## src/rtl/uart_pkg.sv

```systemverilog
// ---------------------------------------------------------------------------
// uart_pkg
// Shared definitions for the UART receiver and its future transmitter partner.
//   state_t     : frame-level FSM state encoding (3-bit, fixed values so the
//                 encoding stays stable for anything that decodes it).
//   parity_calc : expected parity bit for a data word (even or odd parity).
// ---------------------------------------------------------------------------
package uart_pkg;

    // Widest data word either side of the link supports.
    localparam int MAX_DATA_BITS = 9;

    typedef enum logic [2:0] {
        IDLE   = 3'd0,
        START  = 3'd1,
        DATA   = 3'd2,
        PARITY = 3'd3,
        STOP   = 3'd4
    } state_t;

    // Returns the parity bit a transmitter would append. Narrower words are
    // zero-extended by the caller, which leaves the XOR reduction unchanged.
    // Even parity: data ^ pbit == 0  ->  pbit = ^data
    // Odd parity : data ^ pbit == 1  ->  pbit = ~^data
    function automatic logic parity_calc(
        input logic [MAX_DATA_BITS-1:0] data,
        input logic                     odd
    );
        return (^data) ^ odd;
    endfunction

endpackage : uart_pkg

```

## src/rtl/uart_baud_tick.sv

```systemverilog
// ---------------------------------------------------------------------------
// uart_baud_tick
// Divides the system clock down to the receiver's oversample rate.
// A counter runs 0..CLK_DIV-1 and the tick is high for the single clock in
// which the counter sits at its terminal count.
//   clk   : system clock, rising edge
//   rst_n : asynchronous active-low reset
//   clr   : synchronous clear; holds the counter at 0 and suppresses tick
//   tick  : one-clock pulse every CLK_DIV clocks while clr is low
// ---------------------------------------------------------------------------
module uart_baud_tick #(
    parameter int CLK_DIV = 4
) (
    input  logic clk,
    input  logic rst_n,
    input  logic clr,
    output logic tick
);

    // A CLK_DIV of 1 still needs a 1-bit counter so the vector is legal;
    // the counter then never leaves 0 and tick fires every clock.
    localparam int              CNT_W    = (CLK_DIV > 1) ? $clog2(CLK_DIV) : 1;
    localparam logic [CNT_W-1:0] CNT_LAST = CNT_W'(CLK_DIV - 1);

    logic [CNT_W-1:0] cnt_reg;
    logic [CNT_W-1:0] cnt_next;

    always_comb begin
        cnt_next = cnt_reg;
        if (clr || (cnt_reg == CNT_LAST)) begin
            cnt_next = '0;
        end else begin
            cnt_next = cnt_reg + 1'b1;
        end
    end

    always_ff @(posedge clk or negedge rst_n) begin
        if (!rst_n) begin
            cnt_reg <= '0;
        end else begin
            cnt_reg <= cnt_next;
        end
    end

    assign tick = !clr && (cnt_reg == CNT_LAST);

endmodule : uart_baud_tick

```

## src/rtl/uart_rx_param.sv

```systemverilog
// ---------------------------------------------------------------------------
// uart_rx_param
// Parametrised oversampling UART receiver with a ready/valid holding register.
// Frame: 1 start bit, DATA_BITS data bits (LSB first), optional parity bit,
// STOP_BITS stop bits. The line is sampled at the centre of each bit: the
// start bit is re-checked half a bit after the falling edge, and every later
// bit is sampled one full bit period after the previous sample.
//
//   clk        : system clock, rising edge
//   rst_n      : asynchronous active-low reset
//   ena        : enable; low aborts any frame and parks the FSM in IDLE
//   rx         : asynchronous serial line, idle high
//   data_out   : received word, LSB = first bit on the line
//   valid_out  : data_out and error flags valid; held until accepted
//   ready_in   : consumer accepts the word when valid_out && ready_in
//   parity_err : parity mismatch for the word in data_out
//   frame_err  : some stop bit of the word in data_out was sampled low
//   overrun    : one-clock pulse; a frame finished while the holding
//                register was still full, and that frame was dropped
//   busy       : FSM is not in IDLE
// ---------------------------------------------------------------------------
module uart_rx_param
    import uart_pkg::*;
#(
    parameter int CLK_DIV    = 4,
    parameter int OVERSAMPLE = 16,
    parameter int DATA_BITS  = 8,
    parameter int PARITY_EN  = 0,
    parameter int PARITY_ODD = 0,
    parameter int STOP_BITS  = 1
) (
    input  logic                 clk,
    input  logic                 rst_n,
    input  logic                 ena,
    input  logic                 rx,
    output logic [DATA_BITS-1:0] data_out,
    output logic                 valid_out,
    input  logic                 ready_in,
    output logic                 parity_err,
    output logic                 frame_err,
    output logic                 overrun,
    output logic                 busy
);

    // ------------------------------------------------------------------
    // Counter sizing. os_cnt only ever reaches OVERSAMPLE-1 and bit_cnt
    // only ever reaches DATA_BITS-1 (stop bits count no higher), so both
    // counters are reset explicitly before they could wrap.
    // ------------------------------------------------------------------
    localparam int OS_W  = $clog2(OVERSAMPLE);
    localparam int BIT_W = $clog2(DATA_BITS);

    localparam logic [OS_W-1:0]  OS_HALF   = OS_W'(OVERSAMPLE / 2 - 1);
    localparam logic [OS_W-1:0]  OS_LAST   = OS_W'(OVERSAMPLE - 1);
    localparam logic [BIT_W-1:0] DATA_LAST = BIT_W'(DATA_BITS - 1);
    localparam logic [BIT_W-1:0] STOP_LAST = BIT_W'(STOP_BITS - 1);

    localparam int SYNC_STAGES = 2;

    // ------------------------------------------------------------------
    // rx synchroniser. Flops reset to the idle level so leaving reset never
    // looks like a start bit.
    // ------------------------------------------------------------------
    logic [SYNC_STAGES-1:0] sync_reg;
    logic                   rx_s;

    always_ff @(posedge clk or negedge rst_n) begin
        if (!rst_n) begin
            sync_reg <= '1;
        end else begin
            sync_reg <= {sync_reg[SYNC_STAGES-2:0], rx};
        end
    end

    assign rx_s = sync_reg[SYNC_STAGES-1];

    // ------------------------------------------------------------------
    // Oversample tick. Held in clear while disabled so a re-enabled
    // receiver starts from a known tick phase.
    // ------------------------------------------------------------------
    logic tick;

    uart_baud_tick #(
        .CLK_DIV (CLK_DIV)
    ) u_baud_tick (
        .clk   (clk),
        .rst_n (rst_n),
        .clr   (!ena),
        .tick  (tick)
    );

    // ------------------------------------------------------------------
    // Frame FSM and datapath
    // ------------------------------------------------------------------
    state_t               state_reg,    state_next;
    logic [OS_W-1:0]      os_cnt_reg,   os_cnt_next;
    logic [BIT_W-1:0]     bit_cnt_reg,  bit_cnt_next;
    logic [DATA_BITS-1:0] shift_reg,    shift_next;
    logic                 perr_acc_reg, perr_acc_next;
    logic                 ferr_acc_reg, ferr_acc_next;
    logic                 frame_done;

    always_comb begin
        state_next    = state_reg;
        os_cnt_next   = os_cnt_reg;
        bit_cnt_next  = bit_cnt_reg;
        shift_next    = shift_reg;
        perr_acc_next = perr_acc_reg;
        ferr_acc_next = ferr_acc_reg;
        frame_done    = 1'b0;

        if (!ena) begin
            // Abandon any partial frame; nothing reaches the holding register.
            state_next   = IDLE;
            os_cnt_next  = '0;
            bit_cnt_next = '0;
        end else if (tick) begin
            case (state_reg)
                IDLE: begin
                    if (!rx_s) begin
                        state_next    = START;
                        os_cnt_next   = '0;
                        bit_cnt_next  = '0;
                        perr_acc_next = 1'b0;
                        ferr_acc_next = 1'b0;
                    end
                end

                START: begin
                    if (os_cnt_reg == OS_HALF) begin
                        // Mid start bit: still low means a real frame, and this
                        // instant becomes the reference for all later samples.
                        os_cnt_next  = '0;
                        bit_cnt_next = '0;
                        if (!rx_s) begin
                            state_next = DATA;
                        end else begin
                            state_next = IDLE;
                        end
                    end else begin
                        os_cnt_next = os_cnt_reg + 1'b1;
                    end
                end

                DATA: begin
                    if (os_cnt_reg == OS_LAST) begin
                        os_cnt_next = '0;
                        // LSB arrives first, so shift in from the top.
                        shift_next  = {rx_s, shift_reg[DATA_BITS-1:1]};
                        if (bit_cnt_reg == DATA_LAST) begin
                            bit_cnt_next = '0;
                            if (PARITY_EN != 0) begin
                                state_next = PARITY;
                            end else begin
                                state_next = STOP;
                            end
                        end else begin
                            bit_cnt_next = bit_cnt_reg + 1'b1;
                        end
                    end else begin
                        os_cnt_next = os_cnt_reg + 1'b1;
                    end
                end

                PARITY: begin
                    if (os_cnt_reg == OS_LAST) begin
                        os_cnt_next   = '0;
                        perr_acc_next = (rx_s != parity_calc(MAX_DATA_BITS'(shift_reg),
                                                             PARITY_ODD != 0));
                        state_next    = STOP;
                    end else begin
                        os_cnt_next = os_cnt_reg + 1'b1;
                    end
                end

                STOP: begin
                    if (os_cnt_reg == OS_LAST) begin
                        os_cnt_next   = '0;
                        // Bad stop bits are only recorded; the frame still runs
                        // to its final stop sample.
                        ferr_acc_next = ferr_acc_reg | ~rx_s;
                        if (bit_cnt_reg == STOP_LAST) begin
                            bit_cnt_next = '0;
                            frame_done   = 1'b1;
                            state_next   = IDLE;
                        end else begin
                            bit_cnt_next = bit_cnt_reg + 1'b1;
                        end
                    end else begin
                        os_cnt_next = os_cnt_reg + 1'b1;
                    end
                end

                default: begin
                    state_next   = IDLE;
                    os_cnt_next  = '0;
                    bit_cnt_next = '0;
                end
            endcase
        end
    end

    always_ff @(posedge clk or negedge rst_n) begin
        if (!rst_n) begin
            state_reg    <= IDLE;
            os_cnt_reg   <= '0;
            bit_cnt_reg  <= '0;
            shift_reg    <= '0;
            perr_acc_reg <= 1'b0;
            ferr_acc_reg <= 1'b0;
        end else begin
            state_reg    <= state_next;
            os_cnt_reg   <= os_cnt_next;
            bit_cnt_reg  <= bit_cnt_next;
            shift_reg    <= shift_next;
            perr_acc_reg <= perr_acc_next;
            ferr_acc_reg <= ferr_acc_next;
        end
    end

    // ------------------------------------------------------------------
    // Holding register with ready/valid handshake. A word accepted in the
    // same cycle a frame completes frees the slot for the new word, giving
    // back-to-back valid without a bubble.
    // ------------------------------------------------------------------
    logic [DATA_BITS-1:0] data_reg,    data_next;
    logic                 valid_reg,   valid_next;
    logic                 perr_reg,    perr_next;
    logic                 ferr_reg,    ferr_next;
    logic                 overrun_reg, overrun_next;
    logic                 accept;

    assign accept = valid_reg && ready_in;

    always_comb begin
        data_next    = data_reg;
        valid_next   = valid_reg;
        perr_next    = perr_reg;
        ferr_next    = ferr_reg;
        overrun_next = 1'b0;

        if (frame_done) begin
            if (!valid_reg || accept) begin
                data_next  = shift_reg;
                perr_next  = perr_acc_reg;
                ferr_next  = ferr_acc_next;
                valid_next = 1'b1;
            end else begin
                overrun_next = 1'b1;
            end
        end else if (accept) begin
            valid_next = 1'b0;
        end
    end

    always_ff @(posedge clk or negedge rst_n) begin
        if (!rst_n) begin
            data_reg    <= '0;
            valid_reg   <= 1'b0;
            perr_reg    <= 1'b0;
            ferr_reg    <= 1'b0;
            overrun_reg <= 1'b0;
        end else begin
            data_reg    <= data_next;
            valid_reg   <= valid_next;
            perr_reg    <= perr_next;
            ferr_reg    <= ferr_next;
            overrun_reg <= overrun_next;
        end
    end

    assign data_out   = data_reg;
    assign valid_out  = valid_reg;
    assign parity_err = perr_reg;
    assign frame_err  = ferr_reg;
    assign overrun    = overrun_reg;
    assign busy       = (state_reg != IDLE);

endmodule : uart_rx_param

```

## config.mk

```make
export PLATFORM = ihp-sg13g2
export DESIGN_NAME = uart_rx_param
export DESIGN_NICKNAME = d
export VERILOG_FILES = /design/src/rtl/uart_pkg.sv /design/src/rtl/uart_baud_tick.sv /design/src/rtl/uart_rx_param.sv
export SDC_FILE = /design/constraint.sdc
export NUM_CORES = 1
export LEC_CHECK = 0
export ABC_AREA = 0
export BUFFER_PORTS_ARGS = -buffer_cell sg13g2_buf_2
export CORE_MARGIN = 20
export CORE_UTILIZATION = 55
export CTS_CLUSTER_DIAMETER = 80
export CTS_CLUSTER_SIZE = 4
export DETAILED_ROUTE_END_ITERATION = 16
export GPL_ROUTABILITY_DRIVEN = 1
export GPL_TIMING_DRIVEN = 0
export HOLD_SLACK_MARGIN = 0.02
export PLACE_DENSITY = 0.77
export SYNTH_ARGS = -nofsm -noshare
export SYNTH_HDL_FRONTEND = slang
export SYNTH_SLANG_ARGS = --single-unit
```

## constraint.sdc

```tcl
create_clock -name clk -period 2.85 [get_ports clk]
set_clock_uncertainty 0.2 [all_clocks]
set_input_delay 0 -clock clk [delete_from_list [all_inputs] [get_ports clk]]
set_output_delay 0 -clock clk [all_outputs]
set_load 0.005 [all_outputs]
```

==> impl_metrics.yaml, run 1 <==
global_route:
  antenna_found_initial: 0
  grt_pass1_wl_um: 8820
  track_usage_pct: 5.69
  grt_pass1_vias: 1459
  grt-ovfl-total: 0
  grt_max_degree: 9
synthesis:
  syn_area_um2: 3250
  postSynthAreaPerCell_um2: 19.0
  synth_cell_type_count: 29
  syn_inst: 171
  yosys_warnings: 1
  synth-seq-cells: 36
  syn_nets: 176
  yosysSeqAreaShare_pct: 54.2
cells_and_area:
  fillers: 255
  seqCellArea_um2: 1760
  multiInputGateArea_um2: 1330
  final_common_cell: "dfrbpq_1"
  areaGrowthSynthToFinish_pct: 14.3
  final_cell_count_no_fill: 217
  drive_gt1_share_pct: 16.1
  final_cell_mix: "dfrbpq_1, mux2_1, o21ai_1"
  diodes: 0
  fin_nets: 220
clocking:
  htreeDepth: 3
  cts_max_path_buffers: 2
  root_buffer: "buf_4"
  cts.sinks: 36
  cts_buffers: 9
  clk_pin_slew_ps: 40
  clk_latency_ps: 220
  cts_tree: "built"
run:
  cap_violations: 0
power:
  power.density_nw_per_um2: 257
  leakagePower_nw: 133
  total_power_w: 0.000956
  max-vdd-ir-drop_uv: 2140
detailed_routing:
  viasPerCell: 6.59
  dr.pass1.iters: 4
  drc: 0
  drtAntennaViolNets: 0
  vias: 1429
  wl_per_cell_um: 24.8
  drt_wl_total_um: 5370
  dr.first_iter.drc_count: 207
critical_path:
  crit_fanout: 8
  critPathArrivalTime_ps: 1710
  cp_data_required_time_ps: 2750
  endpoint_kind: "flip-flop"
  critPathKind: "input pin to flip-flop"
  cp-start-kind: "input pin"
sta:
  finalHoldViolCount: 0
  tns_ps: 0
  finalCritPeriodShare_pct: 63.6
  drv_fanout: 0
  slew_headroom_pct: 79.4
  rsz0062_at_grt: "no"
  tightest_slew_ps: 516
  setup_viol: 0
  slew_violations: 0
  min_period_ps: 1810
  clock.fmax_ghz: 0.552
floorplanning:
  dieHeight_um: 117
  die_w_um: 117
  core_um2: 5480
  tap_cells: 0
  initial_utilization_pct: 59.4
  boundaryPins: 18
  rows: 19
  dieArea_um2: 13700
placement:
  port_buffers: 16
  place_inst: 199
  dp_hpwl_um: 4080
  place.gp.congestion: 0.480
worst_hold_path:
  hold_path.class: "input pin to flip-flop"
status:
  status: "finished clean"
[path summary, 6_finish.rpt]
kind                         startpoint             to  slack (ps)  cells after the start
min                                  rx    sync_reg[0]          50                      3
min in group asynchronous         rst_n  os_cnt_reg[2]         310                      3
min reg2reg                   frame_err      frame_err          90                      2
max in group asynchronous         rst_n    sync_reg[1]        1870                      4
max                                 ena    data_out[4]        1040                      9
max reg2reg                state_reg[2]    data_out[4]        1080                      8
[area by class of cell]
class / instances / area share (%)
clock inverters: 4 / 0.585
multi-input cells: 118 / 35.8
repair buffers: 33 / 8.44
plain buffers: 6 / 2.63
clock buffers: 9 / 3.51
flip-flops and latches: 36 / 47.4
inverters: 11 / 1.66
[cells by family after synthesis]
| group | synth area share, % |
|---|---|
| AND/OR/NAND/NOR | 17.5 |
| flip-flops | 54.2 |
| AO/OA/AOI/OAI | 9.87 |
| multiplexers | 9.48 |
| buffers and inverters | 4.91 |
| XOR/XNOR | 4.02 |
[metal layers]
metal	track usage, %	wire (um)
Metal2	14.7	2790
Metal3	8.67	2350
Metal4	0.172	227
Metal5	0	3
[power breakdown]
part / total (W) / internal (W) / switching, W
combinational: 0.0000331 / 0.0000147 / 0.0000184
sequential: 0.000688 / 0.000685 / 0.00000287
clock: 0.000235 / 0.000120 / 0.000115
total: 0.000956 / 0.000820 / 0.000136
[stage by stage]
stage	setup slack (ps)	area [um^2]	util, %	hold slack, ps
floorplan	1470	3250	-	-149
global placement	1270	3400	62.0	-90.8
detailed placement	1080	3490	63.6	-87.4
CTS	1040	3720	67.9	41.0
global route	917	3720	67.9	37.8
finish	1040	3720	67.9	47.9
[cell usage after synthesis]
| master | number | area [um^2] |
|---|---|---|
| or4_1 | 2 | 29.0 |
| buf_8 | 2 | 47.2 |
| nor2b_2 | 1 | 12.7 |
| and4_1 | 1 | 14.5 |
| inv_1 | 10 | 54.4 |
| buf_1 | 1 | 7.26 |
| o21ai_1 | 17 | 154 |
| nand4_1 | 5 | 54.4 |
| and2_1 | 4 | 36.3 |
| a221oi_1 | 1 | 14.5 |
| a21oi_1 | 8 | 72.6 |
| dfrbpq_1 | 36 | 1760 |
| nand2b_1 | 3 | 27.2 |
| nor3_1 | 4 | 36.3 |
| nor2_1 | 5 | 36.3 |
| a22oi_1 | 5 | 54.2 |
| nand2_1 | 14 | 102 |
| nand3_1 | 8 | 72.6 |
| mux2_1 | 17 | 308 |
| inv_2 | 1 | 7.26 |
| xnor2_1 | 6 | 87.1 |
| nor3_2 | 1 | 16.3 |
| buf_4 | 3 | 43.5 |
| nand3b_1 | 2 | 25.4 |
| xor2_1 | 3 | 43.5 |
| a21o_1 | 2 | 25.4 |
| nor4_2 | 2 | 43.5 |
| or2_1 | 1 | 9.07 |
| nor2b_1 | 6 | 54.4 |
[worst max-delay path: stages]
cell           delay (ps)
dlygate4sd3_1         370
buf_8                  80
buf_1                 150
nand4_1               270
nor4_2                210
nand3_1               150
buf_4                 120
buf_1                 180
mux2_1                180
[timing repair]
item,CTS,global route
endpoints found under the setup margin,0,0
hold endpoints to repair,13,0
hold buffers,5,0
setup buffers,0,0
resized for setup,0,0
Power figures use the tool's default switching activity.
==> inputs of run 2 (changes only) <==
clock period = 1.8 ns   (was 2.85 ns; I/O delays follow)
==> run 2 against run 1 <==
First-iteration DRC count is 9.7% lower. Flip-flop and latch count stayed put. Global-route usage hardly changed. Clock power is 58% higher.
==> impl_metrics.yaml, run 2 (same netlist as run 1, synthesis figures left out) <==
status:
  status: "finished clean"
worst_hold_path:
  hold_path.class: "input pin to flip-flop"
  hold_start: "rx"
  whs_path_depth: 3
critical_path:
  critPathKind: "flip-flop to flip-flop"
  endpoint_kind: "flip-flop"
  worst_r2r_path_depth: 8
  crit_fanout: 8
  crit_start: "state_reg[2]"
  cp-start-kind: "flip-flop"
  r2r_start: "state_reg[2]"
  cp_data_required_time_ps: 1700
  critPathArrivalTime_ps: 1550
clocking:
  cts.sinks: 36
  clk_latency_ps: 220
  clk_pin_slew_ps: 40
  root_buffer: "buf_4"
  cts_max_path_buffers: 2
  cts_tree: "built"
  cts_buffers: 9
  htreeDepth: 3
sta:
  slew_headroom_pct: 88.5
  clock.fmax_ghz: 0.607
  setup_viol: 0
  fin_hold_ws_ps: 47.8
  tns_ps: 0
  finalCritPeriodShare_pct: 91.6
  tightest_slew_ps: 289
  slew_violations: 0
  min_period_ps: 1650
  finalHoldViolCount: 0
  drv_fanout: 0
  rsz0062_at_grt: "no"
detailed_routing:
  drtAntennaViolNets: 0
  dr.pass1.iters: 4
  drt_wl_total_um: 5470
  vias: 1471
  viasPerCell: 6.63
  dr.first_iter.drc_count: 187
  wl_per_cell_um: 24.6
  drc: 0
cells_and_area:
  fin_nets: 225
  drive_gt1_share_pct: 17.6
  areaGrowthSynthToFinish_pct: 16.3
  fillers: 253
  final_cell_area_um2: 3780
  final_cell_mix: "dfrbpq_1, mux2_1, o21ai_1, buf_2, buf_1"
  multiInputGateArea_um2: 1330
  seqCellArea_um2: 1760
  diodes: 0
  final_common_cell: "dfrbpq_1"
power:
  total_power_w: 0.00151
  max-vdd-ir-drop_uv: 3460
  leakagePower_nw: 130
  power.density_nw_per_um2: 400
floorplanning:
  core_um2: 5480
  boundaryPins: 18
  die_w_um: 117
  rows: 19
  dieArea_um2: 13700
  dieHeight_um: 117
  initial_utilization_pct: 59.4
  tap_cells: 0
placement:
  dp_hpwl_um: 4080
  port_buffers: 16
  dpl-instance-area_um2: 3490
  place.gp.congestion: 0.480
global_route:
  grt_max_degree: 9
  antenna_found_initial: 0
  track_usage_pct: 5.66
  grt_pass1_wl_um: 8780
  grt-ovfl-total: 0
  grt_pass1_vias: 1456
run:
  cap_violations: 0
-- run 2: final timing paths --
path	slack, ps	to
setup / recovery	150	data_out[4]
hold / removal	50	sync_reg[0]
setup reg to reg	150	data_out[4]
hold reg to reg	90	frame_err
max in group asynchronous	820	sync_reg[1]
min in group asynchronous	310	os_cnt_reg[2]
-- run 2: final cells by class --
class / instances / share of cell area, %
buffer: 6 / 2.59
clock buffer: 9 / 3.45
clock inverter: 4 / 0.576
inverter: 11 / 1.68
multi-input combinational: 118 / 35.2
sequential: 36 / 46.6
timing repair buffer: 38 / 9.93
-- run 2: metal layers --
| metal | GRT usage [%] | wire length, um | up-vias |
|---|---|---|---|
| Metal1 | - | - | 733 |
| Metal2 | 14.6 | 2860 | 672 |
| Metal3 | 8.64 | 2360 | 64 |
| Metal4 | 0.172 | 239 | 2 |
| Metal5 | 0 | 5 | - |
-- run 2: worst max-delay path, stage by stage, from the launching register on --
cell      delay (ps)
dfrbpq_1         180
buf_4             90
buf_1            180
inv_2            110
nor4_2           210
nand3_1          150
buf_4            120
buf_2            130
mux2_1           160
-- run 2: power breakdown --
group          total (W)  internal (W)  switching [W]
Combinational  0.0000521     0.0000233      0.0000288
Clock           0.000372      0.000190       0.000182
Sequential       0.00109       0.00109     0.00000452
-- run 2: repair_timing --
item                                   in CTS  in global routing
hold buffers                                5                  0
gates resized for setup                     0                  2
setup endpoints to repair                   0                 15
endpoints found under the hold margin      13                  0
setup buffers                               0                  5
-- run 2: per-stage QoR --
stage / setup WS, ps / util (%) / std cells
after floorplan: 422 / - / 171
after global placement: 217 / 62.0 / 187
after detailed placement: 34.9 / 63.6 / 199
after CTS: 4.73 / 67.9 / 217
after global routing: 47.3 / 69.0 / 222
final: 151 / 69.0 / 222
==> inputs of run 3 (changes only) <==
REMOVE_ABC_BUFFERS = 1   (was unset)
==> run 3 against run 2 <==
Via count is 5.8% lower. Fmax decreased by 2.5%. Sequential power about the same. Clock power about the same. Sequential share of layout area is 1.7 points higher. Global-route usage is 0.067 points lower. First-iteration DRC count is 45% lower. Register-to-register slack got worse by 40 ps. Power decreased by 0.22%. Critical path depth is 3 lower. Utilization fell by 2.5 points. Die area stayed put. Largest cell class unchanged.
==> impl_metrics.yaml, run 3 (same netlist as run 1, synthesis figures left out) <==
clocking:
  cts_tree: "built"
  cts_buffers: 9
  root_buffer: "buf_4"
  clk_latency_ps: 220
  ctsResizeCount: 0
  htreeDepth: 3
  cts_max_path_buffers: 2
  clk_pin_slew_ps: 40
  cts.sinks: 36
critical_path:
  path_buf_inv: 2
  crit_slowest_cell: "nor4_2"
  cp_data_required_time_ps: 1700
  r2r_start: "state_reg[1]"
  reg2reg_slack_ps: 110
  critPathKind: "flip-flop to flip-flop"
  cp.depth: 5
  path_cells: "buf_1 > nor2b_2 > inv_1 > nor4_2 > mux2_1"
  critPathArrivalTime_ps: 1590
  worst_r2r_path_depth: 5
  rr_endpoint: "shift_reg[6]"
  crit_fanout: 8
  worst_path_largest_cell_delay_ps: 400
  critPathTopFamily: "simple AND/OR/NAND/NOR gates"
  cp-start-kind: "flip-flop"
  endpoint_kind: "flip-flop"
status:
  status: "finished clean"
sta:
  finalCritPeriodShare_pct: 94.0
  finalHoldViolCount: 0
  min_period_ps: 1690
  clock.fmax_ghz: 0.591
  fin_hold_ws_ps: 41.6
  drv_fanout: 0
  worst_slack_ps: 109
  rsz0062_at_grt: "no"
  slew_headroom_pct: 80.7
  tightest_slew_ps: 483
  setup_viol: 0
  slew_violations: 0
cells_and_area:
  fillers: 261
  fin_nets: 217
  drive_gt1_share_pct: 15.0
  fin_util_pct: 66.5
  diodes: 0
  areaGrowthSynthToFinish_pct: 12.1
  final_common_cell: "dfrbpq_1"
  final_cell_mix: "dfrbpq_1, buf_2, mux2_1, o21ai_1"
power:
  total_power_w: 0.00151
  switching_power_w: 0.000214
  power.density_nw_per_um2: 414
  seq_power_share_pct: 72.2
  max-vdd-ir-drop_uv: 2780
  switching_share_pct: 14.2
  intPower_w: 0.00130
  comb_power_share_pct: 3.3
  leakagePower_nw: 134
  clkPwrFrac_pct: 24.5
detailed_routing:
  drt_wl_total_um: 5300
  wl_per_cell_um: 24.8
  drtAntennaViolNets: 0
  dr.first_iter.drc_count: 103
  dr.pass1.iters: 4
  viasPerCell: 6.47
  vias: 1385
  drc: 0
worst_hold_path:
  whs_endpoint: "sync_reg[0]"
  whs_path_depth: 3
  hold_path.class: "input pin to flip-flop"
  hold_start: "rx"
global_route:
  antenna_found_initial: 0
  grt_max_degree: 9
  use_metal2_pct: 14.5
  grt_pass1_wl_um: 8510
  grt_pass1_vias: 1393
  grt-ovfl-total: 0
  use_metal4_pct: 0.172
  use_metal3_pct: 8.51
  track_usage_pct: 5.60
  busiest_layer: "Metal2"
floorplanning:
  tap_cells: 0
  dieArea_um2: 13700
  initial_utilization_pct: 59.4
  rows: 19
  boundaryPins: 18
  dieHeight_um: 117
  core_um2: 5480
  die_w_um: 117
run:
  cap_violations: 0
placement:
  place.gp.congestion: 0.480
  port_buffers: 17
  preCtsSetupSlack_ps: -16.2
  dp_hpwl_um: 4040
[run 3: worst max-delay path by stage]
stage / start / end / slack, ps
6_report: state_reg[1] / shift_reg[6] / 110
2_1_floorplan: os_cnt_reg[0] / data_out[0] / 250
4_1_cts: state_reg[1] / shift_reg[6] / 110
3_3_place_gp: os_cnt_reg[0] / data_out[7] / 0.9
3_5_place_dp: os_cnt_reg[0] / data_out[3] / -20
5_1_grt: state_reg[1] / shift_reg[5] / 10
[run 3: cell type report]
cell class	count	area, um^2	share of cell area, %
Timing Repair Buffer	36	339	9.30
Inverter	11	61.7	1.69
Clock inverter	4	21.8	0.597
Sequential cell	36	1760	48.4
Multi-Input combinational cell	118	1330	36.5
Clock buffer	9	131	3.58
[run 3: per-layer routing]
| metal | share of wire, % | wire (um) |
|---|---|---|
| Metal2 | 54 | 2860 |
| Metal3 | 42 | 2250 |
| Metal4 | 3.5 | 184 |
| Metal5 | 0 | 0 |
[run 3: metrics by stage]
step                      instance area (um^2)  instances  TNS [ps]
final                                     3650        214         0
after global routing                      3650        214         0
after CTS                                 3640        213         0
after detailed placement                  3400        194     -33.3
after global placement                    3310        182         0
after floorplan                           3160        165         0
[run 3: power by group through the flow]
stage	Sequential, W	Combinational, W	Clock (W)
after CTS	0.00109	0.0000492	0.000380
after detailed placement	0.00110	0.0000425	0
after global routing	0.00109	0.0000538	0.000410
after floorplan	0.00110	0.0000175	0
after global placement	0.00110	0.0000349	0
final	0.00109	0.0000491	0.000371
[run 3: worst reg2reg max path, stage delays in order (launching register included)]
cell      delay (ps)
dfrbpq_1         210
buf_1            160
nor2b_2          220
inv_1            120
nor4_2           400
mux2_1           250
[run 3: repair_timing]
| action | in CTS | in global routing |
|---|---|---|
| setup endpoints to repair | 6 | 2 |
| hold buffers | 5 | 0 |
| cloned | 0 | 0 |
| pin swaps | 1 | 1 |
| hold endpoints to repair | 13 | 0 |
| setup buffers | 1 | 1 |
